**src/rtl/branch_pkg.sv**
```systemverilog
// Shared definitions for the branch predictor / resolver pair.
package branch_pkg;

  // Word-addressed PC width shared with the tournament predictor.
  localparam int BR_PC_W = 10;

  // Resolver control state.
  typedef enum logic [0:0] {
    ST_IDLE  = 1'b0,
    ST_FLUSH = 1'b1
  } br_state_t;

  // In-flight prediction record at the default PC width.
  typedef struct packed {
    logic [BR_PC_W-1:0] pc;
    logic               pred;
    logic [BR_PC_W-1:0] target;
  } br_entry_t;

endpackage

```
**src/rtl/pred_queue.sv**
```systemverilog
// Small synchronous FIFO with clear; holds Decode predictions until Execute resolves them.
module pred_queue #(
  parameter int WIDTH = 21,
  parameter int DEPTH = 4
) (
  input  logic             clk,
  input  logic             rst,
  input  logic             clr,
  input  logic             push,
  input  logic [WIDTH-1:0] wdata,
  input  logic             pop,
  output logic [WIDTH-1:0] rdata,
  output logic             full,
  output logic             empty
);

  localparam int AW = $clog2(DEPTH);

  // Extra MSB on each pointer separates full from empty when the low bits match.
  logic [AW:0]      wr_ptr, rd_ptr;
  logic [WIDTH-1:0] mem [DEPTH];

  assign empty = (wr_ptr == rd_ptr);
  assign full  = (wr_ptr[AW] != rd_ptr[AW]) && (wr_ptr[AW-1:0] == rd_ptr[AW-1:0]);
  assign rdata = mem[rd_ptr[AW-1:0]];

  // Storage write; a clear in the same cycle discards the push.
  always_ff @(posedge clk) begin
    if (push && !full && !clr) mem[wr_ptr[AW-1:0]] <= wdata;
  end

  // Pointer update; clear collapses the queue to empty.
  always_ff @(posedge clk or posedge rst) begin
    if (rst) begin
      wr_ptr <= '0;
      rd_ptr <= '0;
    end else if (clr) begin
      wr_ptr <= '0;
      rd_ptr <= '0;
    end else begin
      if (push && !full)  wr_ptr <= wr_ptr + (AW+1)'(1);
      if (pop  && !empty) rd_ptr <= rd_ptr + (AW+1)'(1);
    end
  end

endmodule

```
**src/rtl/branch_resolver.sv**
```systemverilog
// Execute-stage branch resolver: checks queued predictions against actual
// outcomes, trains the predictor, and redirects/flushes on a mispredict.
module branch_resolver
  import branch_pkg::*;
#(
  parameter int PC_W         = BR_PC_W,
  parameter int DEPTH        = 4,
  parameter int CNT_W        = 16,
  parameter int FLUSH_CYCLES = 2
) (
  input  logic             clk,
  input  logic             rst,
  input  logic             d_valid,
  input  logic [PC_W-1:0]  d_pc,
  input  logic             d_pred,
  input  logic [PC_W-1:0]  d_target,
  output logic             d_stall,
  input  logic             e_valid,
  input  logic [PC_W-1:0]  e_pc,
  input  logic             e_taken,
  output logic             update_enable,
  output logic             update_value,
  output logic [PC_W-1:0]  update_pc,
  output logic             mispredict,
  output logic [PC_W-1:0]  redirect_pc,
  output logic             flush,
  output logic             seq_error,
  output logic [CNT_W-1:0] branch_count,
  output logic [CNT_W-1:0] mispredict_count,
  output logic             full,
  output logic             empty
);

  // Entry layout matches branch_pkg::br_entry_t, widened to this instance's PC_W.
  typedef struct packed {
    logic [PC_W-1:0] pc;
    logic            pred;
    logic [PC_W-1:0] target;
  } entry_t;

  localparam int FC_W = (FLUSH_CYCLES > 1) ? $clog2(FLUSH_CYCLES) : 1;

  br_state_t       state;
  logic [FC_W-1:0] fcnt;
  entry_t          wentry, head;
  logic            idle, push, resolve, pop, miss, pc_mismatch;

  assign idle        = (state == ST_IDLE);
  assign push        = d_valid & ~full & idle;
  assign resolve     = e_valid & idle;
  assign pop         = resolve & ~empty;
  assign pc_mismatch = (head.pc != e_pc);
  assign miss        = pop & (e_taken != head.pred);
  assign d_stall     = d_valid & full;

  assign wentry.pc     = d_pc;
  assign wentry.pred   = d_pred;
  assign wentry.target = d_target;

  pred_queue #(
    .WIDTH ($bits(entry_t)),
    .DEPTH (DEPTH)
  ) u_queue (
    .clk   (clk),
    .rst   (rst),
    .clr   (miss),
    .push  (push),
    .wdata (wentry),
    .pop   (pop),
    .rdata (head),
    .full  (full),
    .empty (empty)
  );

  // Control FSM plus registered resolve outputs (update, redirect, flush).
  always_ff @(posedge clk or posedge rst) begin
    if (rst) begin
      state         <= ST_IDLE;
      fcnt          <= '0;
      flush         <= 1'b0;
      mispredict    <= 1'b0;
      redirect_pc   <= '0;
      update_enable <= 1'b0;
      update_value  <= 1'b0;
      update_pc     <= '0;
      seq_error     <= 1'b0;
    end else begin
      update_enable <= pop;
      mispredict    <= miss;
      if (pop) begin
        update_value <= e_taken;
        // Equals head.pc on a clean resolve; on a mismatch train the PC Execute reports.
        update_pc    <= e_pc;
      end
      if (resolve && (empty || pc_mismatch)) seq_error <= 1'b1;
      if (miss) redirect_pc <= e_taken ? head.target : head.pc + PC_W'(1);

      case (state)
        ST_IDLE: begin
          if (miss) begin
            state <= ST_FLUSH;
            fcnt  <= FC_W'(FLUSH_CYCLES - 1);
            flush <= 1'b1;
          end
        end
        ST_FLUSH: begin
          if (fcnt == '0) begin
            state <= ST_IDLE;
            flush <= 1'b0;
          end else begin
            fcnt <= fcnt - FC_W'(1);
          end
        end
        default: begin
          state <= ST_IDLE;
          flush <= 1'b0;
        end
      endcase
    end
  end

  // Saturating statistics: hold at all-ones rather than wrapping.
  always_ff @(posedge clk or posedge rst) begin
    if (rst) begin
      branch_count     <= '0;
      mispredict_count <= '0;
    end else begin
      if (pop  && branch_count     != '1) branch_count     <= branch_count + CNT_W'(1);
      if (miss && mispredict_count != '1) mispredict_count <= mispredict_count + CNT_W'(1);
    end
  end

endmodule

```
**config.mk**
```make
export PLATFORM = ihp-sg13g2
export DESIGN_NAME = branch_resolver
export DESIGN_NICKNAME = d
export VERILOG_FILES = /design/src/rtl/branch_pkg.sv /design/src/rtl/pred_queue.sv /design/src/rtl/branch_resolver.sv
export SDC_FILE = /design/constraint.sdc
export NUM_CORES = 1
export LEC_CHECK = 0
export BUFFER_PORTS_ARGS = -buffer_cell sg13g2_buf_2
export CAP_MARGIN = 30
export CORE_ASPECT_RATIO = 1.4
export CORE_MARGIN = 20
export CORE_UTILIZATION = 58
export DETAILED_ROUTE_END_ITERATION = 10
export PLACE_DENSITY = 0.83
export SLEW_MARGIN = 20
export SYNTH_ARGS = -nofsm -noshare
export SYNTH_HDL_FRONTEND = slang
export SYNTH_SLANG_ARGS = --single-unit
```
**constraint.sdc**
```tcl
create_clock -name clk -period 1.8 [get_ports clk]
set_input_delay 0.27 -clock clk [delete_from_list [all_inputs] [get_ports clk]]
set_output_delay 0.27 -clock clk [all_outputs]
set_load 0.05 [all_outputs]
```
**ihp-sg13g2_excerpts/config.mk**
```make
# Some lines of ihp-sg13g2/config.mk
# A value set with ?= is a default, which the design's own settings replace.
export DONT_USE_CELLS += \
sg13g2_lgcp_1 \
sg13g2_sighold \
sg13g2_slgcp_1 \
sg13g2_dfrbp_2
export IO_PLACER_V ?= Metal2
export IO_PLACER_H ?= Metal3
export CORE_MARGIN ?= 17.5
export PLACE_DENSITY ?= 0.65
export MIN_ROUTING_LAYER    ?= Metal2
export MAX_ROUTING_LAYER    ?= Metal5
```
**ihp-sg13g2_excerpts/tech.lef**
```lef
# Some lines of ihp-sg13g2/lef/sg13g2_tech.lef
LAYER Metal1
  TYPE ROUTING ;
  DIRECTION HORIZONTAL ;
  PITCH 0.42 ;
  WIDTH 0.16 ;
END Metal1
LAYER Metal2
  TYPE ROUTING ;
  DIRECTION VERTICAL ;
  PITCH 0.48 ;
  WIDTH 0.20 ;
END Metal2
LAYER Metal3
  TYPE ROUTING ;
  DIRECTION HORIZONTAL ;
  PITCH 0.42 ;
  WIDTH 0.20 ;
END Metal3
LAYER Metal4
  TYPE ROUTING ;
  DIRECTION VERTICAL ;
  PITCH 0.48 ;
  WIDTH 0.20 ;
END Metal4
LAYER Metal5
  TYPE ROUTING ;
  DIRECTION HORIZONTAL ;
  PITCH 0.42 ;
  WIDTH 0.20 ;
END Metal5
# Some lines of ihp-sg13g2/lef/sg13g2_stdcell.lef
SITE CoreSite
  CLASS CORE ;
  SIZE 0.48 BY 3.78 ;
END CoreSite
```
**ihp-sg13g2_excerpts/setRC.tcl**
```tcl
# Some lines of ihp-sg13g2/setRC.tcl
# Resistance in kohm and capacitance in pF, per um of wire. Final timing uses extracted values instead.
set_layer_rc -layer Metal2 -resistance 2.53519E-03 -capacitance 1.69121E-04
set_layer_rc -layer Metal3 -resistance 1.54329E-03 -capacitance 1.82832E-04
set_layer_rc -layer Metal4 -resistance 6.31424E-04 -capacitance 1.66454E-04
set_layer_rc -layer Metal5 -resistance 6.84051E-04 -capacitance 8.57431E-05
set_wire_rc -signal -resistance 2.07259E-03 -capacitance 1.73072E-04
set_wire_rc -clock -resistance 2.48603E-03 -capacitance 1.44812E-04
```
**ihp-sg13g2_excerpts/cells.lib**
```liberty
/* Parts of the Liberty data used for synthesis and timing (excerpt, values as in the source). It
   holds, for a selection of cell families, the type with the most instances after synthesis (run
   1). Some cells of the worst setup path after synthesis (run 1) are included. Some of that path's
   arcs have their delay table, in full. Everything else is left out. */
/* ihp-sg13g2/lib/sg13g2_stdcell_typ_1p20V_25C.lib */
library (sg13g2_stdcell_typ_1p20V_25C) {
  delay_model : table_lookup;
  capacitive_load_unit (1,pf);
  leakage_power_unit : "1pW";
  time_unit : "1ns";
  voltage_unit : "1V";
  input_threshold_pct_fall : 50;
  input_threshold_pct_rise : 50;
  nom_temperature : 25;
  nom_voltage : 1.2;
  output_threshold_pct_fall : 50;
  output_threshold_pct_rise : 50;
  slew_lower_threshold_pct_fall : 20;
  slew_lower_threshold_pct_rise : 20;
  slew_upper_threshold_pct_fall : 80;
  slew_upper_threshold_pct_rise : 80;
  operating_conditions (sg13g2_stdcell_typ_1p20V_25C) {
    process : 1;
    temperature : 25;
    voltage : 1.2;
  }
  lu_table_template (TIMING_DELAY_7x7ds1) {
    variable_1 : input_net_transition;
    variable_2 : total_output_net_capacitance;
  }
  cell (sg13g2_dfrbpq_1) {
    area : 48.9888;
    cell_leakage_power : 510.516;
    pin (Q) {
      direction : "output";
      function : "IQ";
    }
    pin (CLK) {
      direction : "input";
      capacitance : 0.00276968;
      rise_capacitance : 0.00296935;
      fall_capacitance : 0.00253673;
    }
    pin (D) {
      direction : "input";
      capacitance : 0.00141962;
      rise_capacitance : 0.00140953;
      fall_capacitance : 0.00142972;
    }
    pin (RESET_B) {
      direction : "input";
      capacitance : 0.00508666;
      rise_capacitance : 0.00509659;
      fall_capacitance : 0.00507838;
    }
    ff (IQ,IQN) {
      clear : "RESET_B'";
      clocked_on : "CLK";
      next_state : "D";
    }
  }
  cell (sg13g2_mux2_1) {
    area : 18.144;
    cell_leakage_power : 246.339;
    pin (X) {
      direction : "output";
      function : "(!S*A0)+(S*A1)";
    }
    pin (A0) {
      direction : "input";
      capacitance : 0.00278055;
      rise_capacitance : 0.00282301;
      fall_capacitance : 0.00273808;
    }
    pin (A1) {
      direction : "input";
      capacitance : 0.00288461;
      rise_capacitance : 0.0029269;
      fall_capacitance : 0.00284232;
    }
    pin (S) {
      direction : "input";
      capacitance : 0.00505031;
      rise_capacitance : 0.00509659;
      fall_capacitance : 0.00500403;
    }
  }
  cell (sg13g2_nand2b_1) {
    area : 9.072;
    pin (Y) {
      direction : "output";
      function : "!(!A_N*B)";
      timing () {
        related_pin : "A_N";
        timing_sense : positive_unate;
        timing_type : combinational;
        cell_rise (TIMING_DELAY_7x7ds1) {
          index_1 ("0.0186, 0.0966, 0.174, 0.3294, 0.6408, 1.263, 2.5074");
          index_2 ("0.001, 0.0234, 0.039, 0.0648, 0.108, 0.18, 0.3");
          values ( \
            "0.0520899, 0.117563, 0.161084, 0.23316, 0.35317, 0.5536, 0.887144", \
            "0.0854411, 0.151485, 0.195193, 0.267197, 0.387421, 0.587662, 0.921631", \
            "0.106475, 0.173123, 0.216762, 0.288729, 0.409, 0.609352, 0.943071", \
            "0.136113, 0.205001, 0.248552, 0.320037, 0.440378, 0.640785, 0.97438", \
            "0.176159, 0.251246, 0.294552, 0.365985, 0.48575, 0.68581, 1.01954", \
            "0.230913, 0.318409, 0.361631, 0.432675, 0.552261, 0.75204, 1.08467", \
            "0.301708, 0.409804, 0.456663, 0.529058, 0.649462, 0.848381, 1.18183" \
          );
        }
      }
    }
    pin (A_N) {
      direction : "input";
      capacitance : 0.00224218;
      rise_capacitance : 0.0022721;
      fall_capacitance : 0.00221226;
    }
    pin (B) {
      direction : "input";
      capacitance : 0.00302537;
      rise_capacitance : 0.00314371;
      fall_capacitance : 0.00290704;
    }
  }
  cell (sg13g2_nand3_1) {
    area : 9.072;
    cell_leakage_power : 87.1848;
    pin (Y) {
      direction : "output";
      function : "!(A*B*C)";
    }
    pin (A) {
      direction : "input";
      capacitance : 0.00287977;
      rise_capacitance : 0.00291574;
      fall_capacitance : 0.0028438;
    }
    pin (B) {
      direction : "input";
      capacitance : 0.00300949;
      rise_capacitance : 0.00311491;
      fall_capacitance : 0.00290407;
    }
    pin (C) {
      direction : "input";
      capacitance : 0.00297917;
      rise_capacitance : 0.00310025;
      fall_capacitance : 0.00285809;
    }
  }
  cell (sg13g2_o21ai_1) {
    area : 9.072;
    cell_leakage_power : 126.64;
    pin (Y) {
      direction : "output";
      function : "!((A1+A2)*B1)";
    }
    pin (A1) {
      direction : "input";
      capacitance : 0.00337155;
      rise_capacitance : 0.00346418;
      fall_capacitance : 0.00327892;
    }
    pin (A2) {
      direction : "input";
      capacitance : 0.0033406;
      rise_capacitance : 0.00352754;
      fall_capacitance : 0.00315366;
    }
    pin (B1) {
      direction : "input";
      capacitance : 0.00320963;
      rise_capacitance : 0.00329962;
      fall_capacitance : 0.00311964;
    }
  }
  cell (sg13g2_xnor2_1) {
    area : 14.5152;
    cell_leakage_power : 194.767;
    pin (Y) {
      direction : "output";
      function : "!(A^B)";
    }
    pin (A) {
      direction : "input";
      capacitance : 0.00562179;
      rise_capacitance : 0.00565498;
      fall_capacitance : 0.0055886;
    }
    pin (B) {
      direction : "input";
      capacitance : 0.00508831;
      rise_capacitance : 0.00510961;
      fall_capacitance : 0.00506701;
    }
  }
  cell (sg13g2_xor2_1) {
    area : 14.5152;
    pin (X) {
      direction : "output";
      function : "(A^B)";
      timing () {
        related_pin : "B";
        timing_sense : non_unate;
        timing_type : combinational;
        cell_fall (TIMING_DELAY_7x7ds1) {
          index_1 ("0.0186, 0.0966, 0.174, 0.3294, 0.6408, 1.263, 2.5074");
          index_2 ("0.001, 0.0234, 0.039, 0.0648, 0.108, 0.18, 0.3");
          values ( \
            "0.0390439, 0.134151, 0.198205, 0.303748, 0.480365, 0.773857, 1.26301", \
            "0.0684126, 0.17613, 0.240803, 0.346388, 0.522808, 0.816893, 1.30572", \
            "0.0867431, 0.213214, 0.281447, 0.388427, 0.564772, 0.858433, 1.34786", \
            "0.112062, 0.271723, 0.351199, 0.467295, 0.648004, 0.941623, 1.43073", \
            "0.147339, 0.359064, 0.459297, 0.598626, 0.801712, 1.10883, 1.59943", \
            "0.194701, 0.483622, 0.61506, 0.7963, 1.04607, 1.40215, 1.92881", \
            "0.256981, 0.650146, 0.832873, 1.07507, 1.40595, 1.85558, 2.48411" \
          );
        }
      }
    }
    pin (A) {
      direction : "input";
      capacitance : 0.00574527;
      rise_capacitance : 0.00581365;
      fall_capacitance : 0.00567688;
    }
    pin (B) {
      direction : "input";
      capacitance : 0.00513561;
      rise_capacitance : 0.00521677;
      fall_capacitance : 0.00505445;
    }
  }
}
```
=== Use of the excerpt's cells after synthesis (run 1) ===
{| class="wikitable"
|+ Cells by type
! cell !! count !! area of all instances (sq um)
|-
| dfrbpq_1 || 149 || 7299.3
|-
| mux2_1 || 102 || 1850.7
|-
| xnor2_1 || 36 || 522.5
|-
| nand3_1 || 26 || 235.9
|-
| xor2_1 || 16 || 232.2
|-
| o21ai_1 || 16 || 145.2
|-
| nand2b_1 || 6 || 54.4
|-
| other types (25) || 180 || 2391.3
|-
| total || 531 || 12731.6
|}

=== Slew, load and delay along the worst setup path after synthesis (run 1) ===
No wires, ideal clock.

* Kind: register -> register
* Launch clock arrival: 0.0000 ns

{| class="wikitable"
|+ Arc by arc
! cell !! pins !! transitions !! slew at the input (ns) !! load (pF) !! arc delay (ns)
|-
| dfrbpq_1 || CLK -> Q || rise -> rise || 0.0000 || 0.0090 || 0.1705
|-
| buf_4 || A -> X || rise -> rise || 0.0477 || 0.0481 || 0.1251
|-
| xor2_1 || B -> X || rise -> fall || 0.0646 || 0.0061 || 0.0797
|-
| nor3_1 || B -> Y || fall -> rise || 0.0631 || 0.0609 || 0.6149
|-
| nand2b_1 || A_N -> Y || rise -> rise || 0.7751 || 0.0134 || 0.2311
|-
| or4_1 || D -> X || rise -> rise || 0.0828 || 0.0027 || 0.0930
|-
| buf_2 || A -> X || rise -> rise || 0.0260 || 0.0225 || 0.0926
|-
| buf_8 || A -> X || rise -> rise || 0.0570 || 0.0510 || 0.0942
|-
| mux2_1 || S -> X || rise -> fall || 0.0400 || 0.0014 || 0.1490
|}

* Data arrival time: 1.6502 ns
* Data required time: 1.6782 ns
* Slack: 0.0280 ns

==> results of run 1 <==
-- area by class of cell --
class	instances	area, sq um
Sequential cell	149	7300
Clock inverter	11	59.9
Tie cell	84	610
Timing Repair Buffer	148	1290
Clock buffer	49	1500
Fill cell	814	5470
Inverter	11	61.7
Multi-Input combinational cell	336	4940
-- repair_timing --
item	4_1_cts	5_1_grt
endpoints found under the setup margin	0	7
setup buffers	0	2
resized for setup	0	2
hold endpoints to repair	0	0
-- placed cells by master, fill, tap and decap left out --
cell / Yosys / final
nand2_1: 22 / 22
nor2b_1: 6 / 6
nand2b_1: 6 / 6
xnor2_1: 36 / 36
a21o_1: 6 / 6
nor2_1: 15 / 15
and3_1: 6 / 6
buf_8: 6 / 33
tiehi: 1 / 84
buf_4: 5 / 3
mux4_1: 20 / 20
nand3_1: 26 / 26
a21oi_1: 9 / 9
xor2_1: 16 / 16
buf_1: 13 / 38
a22oi_1: 2 / 2
a221oi_1: 4 / 4
buf_2: 9 / 107
and2_1: 8 / 8
or2_1: 2 / 2
nor3_1: 9 / 8
nor4_1: 2 / 2
dfrbpq_1: 149 / 149
inv_2: 1 / 1
buf_16: 1 / 16
o21ai_1: 16 / 16
mux2_1: 102 / 102
nor3_2: 0 / 1
nor4_2: 3 / 3
nand4_1: 17 / 17
and4_1: 2 / 2
inv_1: 10 / 21
or4_1: 1 / 1
-- cells by family (layout without fill, tap and decap cells) --
logic type / Yosys count / count (layout)
xor+xnor: 52 / 52
other cells: 1 / 84
compound gates: 37 / 37
mux: 122 / 122
flops: 149 / 149
simple gates: 125 / 125
buf+inv: 45 / 219
-- sequential cells by signal (all words and copies together) (netlist names) --
signal and cells:
update_pc 10, update_enable 1, state 1, seq_error 1
branch_count 16, redirect_pc 10, mispredict 1, mispredict_count 16
u_queue.wr_ptr 3, flush 1, update_value 1, u_queue.mem 84
fcnt 1, u_queue.rd_ptr 3
-- critical path, stage by stage (launching register included) --
cell      delay [ns]
dfrbpq_1        0.27
mux4_1          0.28
xnor2_1         0.08
nand3_1         0.13
inv_2           0.11
buf_1           0.20
buf_1           0.20
nand4_1         0.15
xnor2_1         0.14
-- routing by layer --
layer | routed length [um] | up-vias | track usage (%)
Metal5 | 27 | - | 0
Metal4 | 1180 | 4 | 1.30
Metal3 | 9410 | 95 | 12.9
Metal2 | 12800 | 2176 | 23.4
Metal1 | - | 2461 | -
-- metrics by stage --
stage / utilization, % / area [sq um] / setup WS (ns) / cells
2_1_floorplan: - / 13300 / 0.0280 / 614
3_3_place_gp: 66.7 / 14200 / 0.188 / 726
3_5_place_dp: 66.7 / 14200 / 0.133 / 726
4_1_cts: 74.1 / 15700 / 0.105 / 786
5_1_grt: 74.2 / 15800 / 0.00959 / 788
6_report: 74.2 / 15800 / 0.121 / 788
-- power groups by stage --
stage                     Sequential, W  Combinational, W  Clock, W
after CTS                       0.00702           0.00426   0.00382
after detailed placement        0.00704           0.00423         0
final                           0.00700           0.00424   0.00379
after global placement          0.00698           0.00411         0
after floorplan                 0.00740           0.00281         0
after global routing            0.00713           0.00456   0.00398
-- final timing paths --
path	startpoint	endpoint	slack (ns)	cells after the start
max reg2reg	u_queue.rd_ptr[0]	mispredict_count[6]	0.12	8
min reg2reg	redirect_pc[6]	redirect_pc[6]	0.28	2
min	e_pc[6]	update_pc[6]	0.11	2
max	u_queue.rd_ptr[0]	mispredict_count[6]	0.12	8
max in group asynchronous	rst	mispredict_count[4]	1.10	4
min in group asynchronous	rst	branch_count[11]	0.20	2
==> qor.yml, run 1 <==
slew_violations: 0
drc: 0
min_period_ns: 1.68
synth_xor_area_share_pct: 5.93
layout.nets: 815
p_int_w: 0.0111
ir_drop_uv: 54400
die_area_sq_um: 35600
cts.htree.levels: 5
crit_type: "reg -> reg"
nWellTaps: 0
vias_per_cell: 6.01
cts_sinks: 149
grtUsageTotal_pct: 9.10
cts_buffers: 49
ys_warn_count: 1
drive_gt1_share_pct: 20.8
grt-ovfl-total: 0
initial_utilization_pct: 60.0
leakage_nw: 478
power.switching_w: 0.00395
synth_compound_area_share_pct: 3.01
portBuffers: 95
path_max_fanout: 8
worstPathArrival_ns: 1.91
drt_iter0_drc: 236
slew_headroom_pct: 81.1
path_clk_slew_ns: 0.03
antennaDiodeCount: 0
synthMuxAreaShare_pct: 20.5
hold_violations: 0
area_growth_pct: 23.8
cts_root_buffer: "buf_8"
combPwrFrac_pct: 28.2
fin_skew_ns: 0.00632
cp-end-kind: "flop"
antenna_found_initial: 0
die_width_um: 165
synth_top_cell_by_area: "dfrbpq_1"
yosysTopAreaCellShare_pct: 57.3
hold_ws_ns: 0.112
yosys.area_share.simple_pct: 9.25
fmax_mhz: 596
final_antenna_net_count: 0
core_area_sq_um: 21200
grt_pass1_vias: 5111
gp_congestion: 0.493
syn-cell-area_sq_um: 12700
ys_top_cells_by_area: "dfrbpq_1, mux2_1, mux4_1, xnor2_1, nand3_1"
clock_tree.buffer_depth: 3
synth_comb_area_leader: "multiplexers"
clk_latency_ns: 0.37
cts_tree: "built"
synthCells: 531
p_sw_share_pct: 26.3
firstDrtPassIters: 5
p_clk_share_pct: 25.2
finalSetupViolations: 0
cts_hold_buf: 0
fin_tns_setup_ns: 0
synth_seq_area_share_pct: 57.3
synth-seq-cells: 149
hold_class: "in -> reg"
grt_start_max_net_pins: 17
wire_per_inst_um: 29.8
syn_avg_cell_area_sq_um: 24.0
worst_pin_slew_ns: 0.473
grt_pass1_wl_um: 36100
outcome: "complete, but fails checks"
dp_hpwl_um: 17900
p_total_w: 0.0150
drv_fanout: 1
required_ns: 2.03
vias: 4736
maxCapViolCount: 0
violations: "max-fanout violations"
synth_flop_cell: "dfrbpq_1"
synth.most_common_cell: "dfrbpq_1"
seqPwrFrac_pct: 46.6
power_density_nw_per_um2: 954
die_h_um: 215
startpoint_type: "flop"
row_count: 45
synth_common_cells: "dfrbpq_1, mux2_1, xnor2_1"
post-route-period-util_pct: 93.3
rsz0062_at_grt: "false"
routed_wl_um: 23400
io_pins: 96
synth.distinct_cells: 32
(Power assumes the default switching activity.)
==> run 2, diff against run 1 <==
--- a/config.mk
+++ b/config.mk
@@ -7,7 +7,6 @@
 export LEC_CHECK = 0
 export BUFFER_PORTS_ARGS = -buffer_cell sg13g2_buf_2
 export CAP_MARGIN = 30
-export CORE_ASPECT_RATIO = 1.4
 export CORE_MARGIN = 20
 export CORE_UTILIZATION = 58
 export DETAILED_ROUTE_END_ITERATION = 10
==> run 2 against run 1 <==
  * The flow still finishes with violations (max-fanout violations)
  * Wire length grew 3.8%
  * Final area grew 0.25%
  * Flip-flop and latch count is the same
  * Non-clock buffer count grew 2
==> qor.yml, run 2 (same netlist as run 1, synthesis figures left out) <==
hold_ws_ns: 0.112
die_h_um: 188
clock_tree.buffer_depth: 3
finalSetupViolations: 0
cp_cell_sequence: "buf_2 > buf_2 > mux4_1 > and4_1 > nand4_1 > xor2_1 > o21ai_1"
core_area_sq_um: 21200
drv_fanout: 1
fmax_mhz: 578
wire_per_inst_um: 30.8
power_density_nw_per_um2: 960
cts_buffers: 49
min_period_ns: 1.73
initial_utilization_pct: 60.0
grt-ovfl-total: 0
fin_cells: 790
worstPathArrival_ns: 1.98
required_ns: 2.05
drt_iter0_drc: 307
place_area_sq_um: 14200
crit_slowest_cell: "dfrbpq_1"
cp-end-kind: "flop"
cpMostUsedCell: "buf_2"
fin_tns_setup_ns: 0
startpoint_type: "flop"
p_total_w: 0.0152
cts_tree: "built"
slew_headroom_pct: 80.5
path_clk_slew_ns: 0.03
antennaDiodeCount: 0
drc: 0
grt_pass1_wl_um: 37500
routed_wl_um: 24300
leakage_nw: 472
grt_start_max_net_pins: 17
area_growth_pct: 24.1
maxCapViolCount: 0
dp_hpwl_um: 18000
die_area_sq_um: 35400
grt_pass1_vias: 5218
portBuffers: 95
largest_reg_flops: 84
design_area_sq_um: 15800
io_pins: 96
ir_drop_uv: 11300
vias: 4857
cts_root_buffer: "buf_8"
cts.htree.levels: 5
nWellTaps: 0
outcome: "complete, but fails checks"
post-route-period-util_pct: 96.1
path_max_fanout: 7
firstDrtPassIters: 5
path_buf_inv: 2
grtUsageTotal_pct: 9.28
final_antenna_net_count: 0
fin_skew_ns: 0.0120
cpLargestDelayFamily: "simple AND/OR/NAND/NOR gates"
hold_class: "in -> reg"
clk_latency_ns: 0.37
layout.nets: 817
final_common_cell: "dfrbpq_1"
drive_gt1_share_pct: 20.6
slew_violations: 0
rsz0062_at_grt: "false"
max_stage_delay_ns: 0.28
hold_violations: 0
dp_cells: 728
violations: "max-fanout violations"
vias_per_cell: 6.15
die_width_um: 188
antenna_found_initial: 0
row_count: 38
crit_type: "reg -> reg"
layout_common_cells: "dfrbpq_1, buf_2, mux2_1, tiehi, buf_1"
worst_pin_slew_ns: 0.488
gp_congestion: 0.573
cts_sinks: 149
==> run 2: timing repair <==
item | in CTS | in global routing
hold endpoints to repair | 0 | 0
setup buffers | 0 | 2
hold buffers | 0 | 0
resized for setup | 0 | 4
endpoints found under the setup margin | 0 | 17
==> run 2: cell type report <==
class / count / area (sq um)
inverter: 11 / 61.7
sequential: 149 / 7300
timing repair buffer: 150 / 1340
clock inverter: 11 / 59.9
fill: 824 / 5440
clock buffer: 49 / 1500
multi-input combinational: 336 / 4930
tie: 84 / 610
==> run 2: final timing paths <==
check	startpoint	to	slack [ns]	cells after the start
max	u_queue.rd_ptr[0]	redirect_pc[7]	0.07	7
min	e_pc[8]	update_pc[8]	0.11	2
max reg2reg	u_queue.rd_ptr[0]	redirect_pc[7]	0.07	7
min reg2reg	redirect_pc[0]	redirect_pc[0]	0.28	2
max in group asynchronous	rst	update_pc[2]	1.04	4
min in group asynchronous	rst	u_queue.wr_ptr[0]	0.24	2
==> run 2: worst register-to-register path, stage by stage, from the launching register on <==
cell	delay (ns)
dfrbpq_1	0.28
buf_2	0.23
buf_2	0.20
mux4_1	0.24
and4_1	0.25
nand4_1	0.19
xor2_1	0.14
o21ai_1	0.09
==> run 2: through the flow <==
step | util, % | setup WS [ns]
3_5_place_dp | 66.9 | 0.0745
2_1_floorplan | - | 0.0280
5_1_grt | 74.4 | 0.00302
4_1_cts | 74.2 | 0.0663
6_report | 74.4 | 0.0703
3_3_place_gp | 66.9 | 0.107
==> run 2: power breakdown <==
group	total (W)	internal (W)	switching, W
Combinational	0.00433	0.00206	0.00227
Clock	0.00381	0.00265	0.00116
Sequential	0.00703	0.00642	0.000607
Total	0.0152	0.0111	0.00403
==> run 2: per-layer routing <==
metal,vias up,track usage (%),wire length [um]
Metal2,2274,24.6,13500
Metal5,-,0,0
Metal4,0,0.239,874
Metal1,2473,-,-
Metal3,110,13.6,10000
==> run 3, diff against run 2 <==
--- a/config.mk
+++ b/config.mk
@@ -6,7 +6,7 @@
 export NUM_CORES = 1
 export LEC_CHECK = 0
 export BUFFER_PORTS_ARGS = -buffer_cell sg13g2_buf_2
-export CAP_MARGIN = 30
+export CAP_MARGIN = 20
 export CORE_MARGIN = 20
 export CORE_UTILIZATION = 58
 export DETAILED_ROUTE_END_ITERATION = 10
==> constraint.sdc (replaced) <==
create_clock -name clk -period 1.6 [get_ports clk]
set_input_delay 0.24 -clock clk [delete_from_list [all_inputs] [get_ports clk]]
set_output_delay 0.24 -clock clk [all_outputs]
set_load 0.05 [all_outputs]
==> run 3 against run 2 <==
  * The flow still finishes with violations (max-fanout violations)
  * Critical path depth rose by 1
  * Clock skew fell by 0.0065 ns
  * Die area did not move
  * First-iteration DRC count rose by 0.33%
  * Combinational power rose by 16%
  * Final cell count rose by 1.3%
  * Utilization rose by 0.78 points
  * Flip-flop and latch count did not move
  * Maximum frequency rose by 14%
  * Critical path type unchanged
  * Critical endpoint is now redirect_pc[6]
==> qor.yml, run 3 (same netlist as run 1, synthesis figures left out) <==
outcome: "complete, but fails checks"
violations: "max-fanout violations"
grt_start_max_net_pins: 17
dp_hpwl_um: 18000
design_area_sq_um: 16000
cp-end-kind: "flop"
die_area_sq_um: 35400
drv_fanout: 1
initial_utilization_pct: 60.0
vias_per_cell: 6.19
cts.htree.levels: 5
wire_per_inst_um: 30.9
p_int_w: 0.0127
area_growth_pct: 25.4
gp_congestion: 0.573
antenna_found_initial: 0
drc: 0
post-route-period-util_pct: 95.2
drt_iter0_drc: 308
fin_cells: 800
worstPathArrival_ns: 1.76
clk_latency_ns: 0.37
largest_reg_flops: 84
dp_cells: 733
power.switching_w: 0.00461
cts_root_buffer: "buf_8"
io_pins: 96
ir_drop_uv: 15100
drive_gt1_share_pct: 22.5
setup_ws_ns: 0.0772
nWellTaps: 0
combPwrFrac_pct: 29.2
required_ns: 1.84
core_area_sq_um: 21200
path_clk_slew_ns: 0.03
grt_pass1_vias: 5229
finalSetupViolations: 0
row_count: 38
crit_type: "reg -> reg"
p_sw_share_pct: 26.7
seqPwrFrac_pct: 46.0
grt-ovfl-total: 0
layout_common_cells: "dfrbpq_1, buf_2, mux2_1, tiehi, buf_1"
place_area_sq_um: 14300
hold_violations: 0
final_common_cell: "dfrbpq_1"
slew_violations: 0
final_util_pct: 75.2
slew_headroom_pct: 87.4
clock_tree.buffer_depth: 3
multi_input_area_sq_um: 4940
grt_pass1_wl_um: 37600
vias: 4948
cts_sinks: 149
antennaDiodeCount: 0
startpoint_type: "flop"
path_max_fanout: 7
post-place-ws_ns: -0.00858
worst_pin_slew_ns: 0.316
layout.nets: 827
routed_wl_um: 24700
leakage_nw: 475
p_clk_share_pct: 24.8
firstDrtPassIters: 8
grtUsageTotal_pct: 9.28
cts_tree: "built"
power_density_nw_per_um2: 1080
die_h_um: 188
fmax_mhz: 657
maxCapViolCount: 0
portBuffers: 95
fin_skew_ns: 0.00550
hold_class: "in -> reg"
seqCellArea_sq_um: 7300
final_antenna_net_count: 0
min_period_ns: 1.52
cts_buffers: 49
nFillCells: 774
die_width_um: 188
-- run 3: path summary, 6_finish.rpt --
| kind | startpoint | end | slack (ns) | depth (start not counted) |
|---|---|---|---|---|
| setup / recovery | u_queue.rd_ptr[0] | redirect_pc[6] | 0.08 | 8 |
| hold / removal | e_pc[6] | update_pc[6] | 0.08 | 2 |
| setup reg to reg | u_queue.rd_ptr[0] | redirect_pc[6] | 0.08 | 8 |
| hold reg to reg | redirect_pc[5] | redirect_pc[5] | 0.29 | 2 |
| max in group asynchronous | rst | update_enable | 0.91 | 4 |
| min in group asynchronous | rst | mispredict | 0.21 | 2 |
-- run 3: timing repair --
action / 4_1_cts / 5_1_grt
hold buffers: 0 / 0
cloned: 0 / 0
pin swaps: 1 / 2
gates resized for setup: 5 / 16
setup buffers: 1 / 6
hold endpoints to repair: 0 / 0
setup endpoints to repair: 14 / 52
-- run 3: stage by stage --
stage	setup TNS [ns]	hold WS [ns]	total power (W)
3_3_place_gp	0	0.273	0.0126
3_5_place_dp	-0.0221	0.278	0.0127
6_report	0	0.0810	0.0173
4_1_cts	0	0.0602	0.0171
5_1_grt	-0.0252	0.0637	0.0179
2_1_floorplan	0	0.299	0.0115
-- run 3: layout make-up --
cell class,count,area share (%)
Sequential cell,149,45.7
Multi-Input combinational cell,336,31.0
Clock buffer,49,9.42
Timing Repair Buffer,160,9.29
Tie cell,84,3.82
Inverter,11,0.398
Clock inverter,11,0.375
-- run 3: power by group through the flow --
stage                     clock (W)  combinational (W)  sequential, W
after global placement            0            0.00466        0.00790
after detailed placement          0            0.00478        0.00796
after floorplan                   0            0.00317        0.00832
after global routing        0.00447            0.00536        0.00807
final                       0.00429            0.00504        0.00794
after CTS                   0.00430            0.00487        0.00795
-- run 3: per-layer routing --
metal | vias to the layer above | routed length, um | track usage (%)
Metal1 | 2495 | - | -
Metal2 | 2290 | 13300 | 23.9
Metal3 | 155 | 10200 | 13.8
Metal4 | 8 | 1180 | 0.691
Metal5 | - | 20 | 0
-- run 3: worst max-delay path, cell delays in order (launching register included) --
cell and delay, ns:
dfrbpq_1 0.22, buf_2 0.15, buf_8 0.12, mux4_1 0.20, buf_2 0.15, nand4_1 0.16
o21ai_1 0.17, a21oi_1 0.12, o21ai_1 0.10
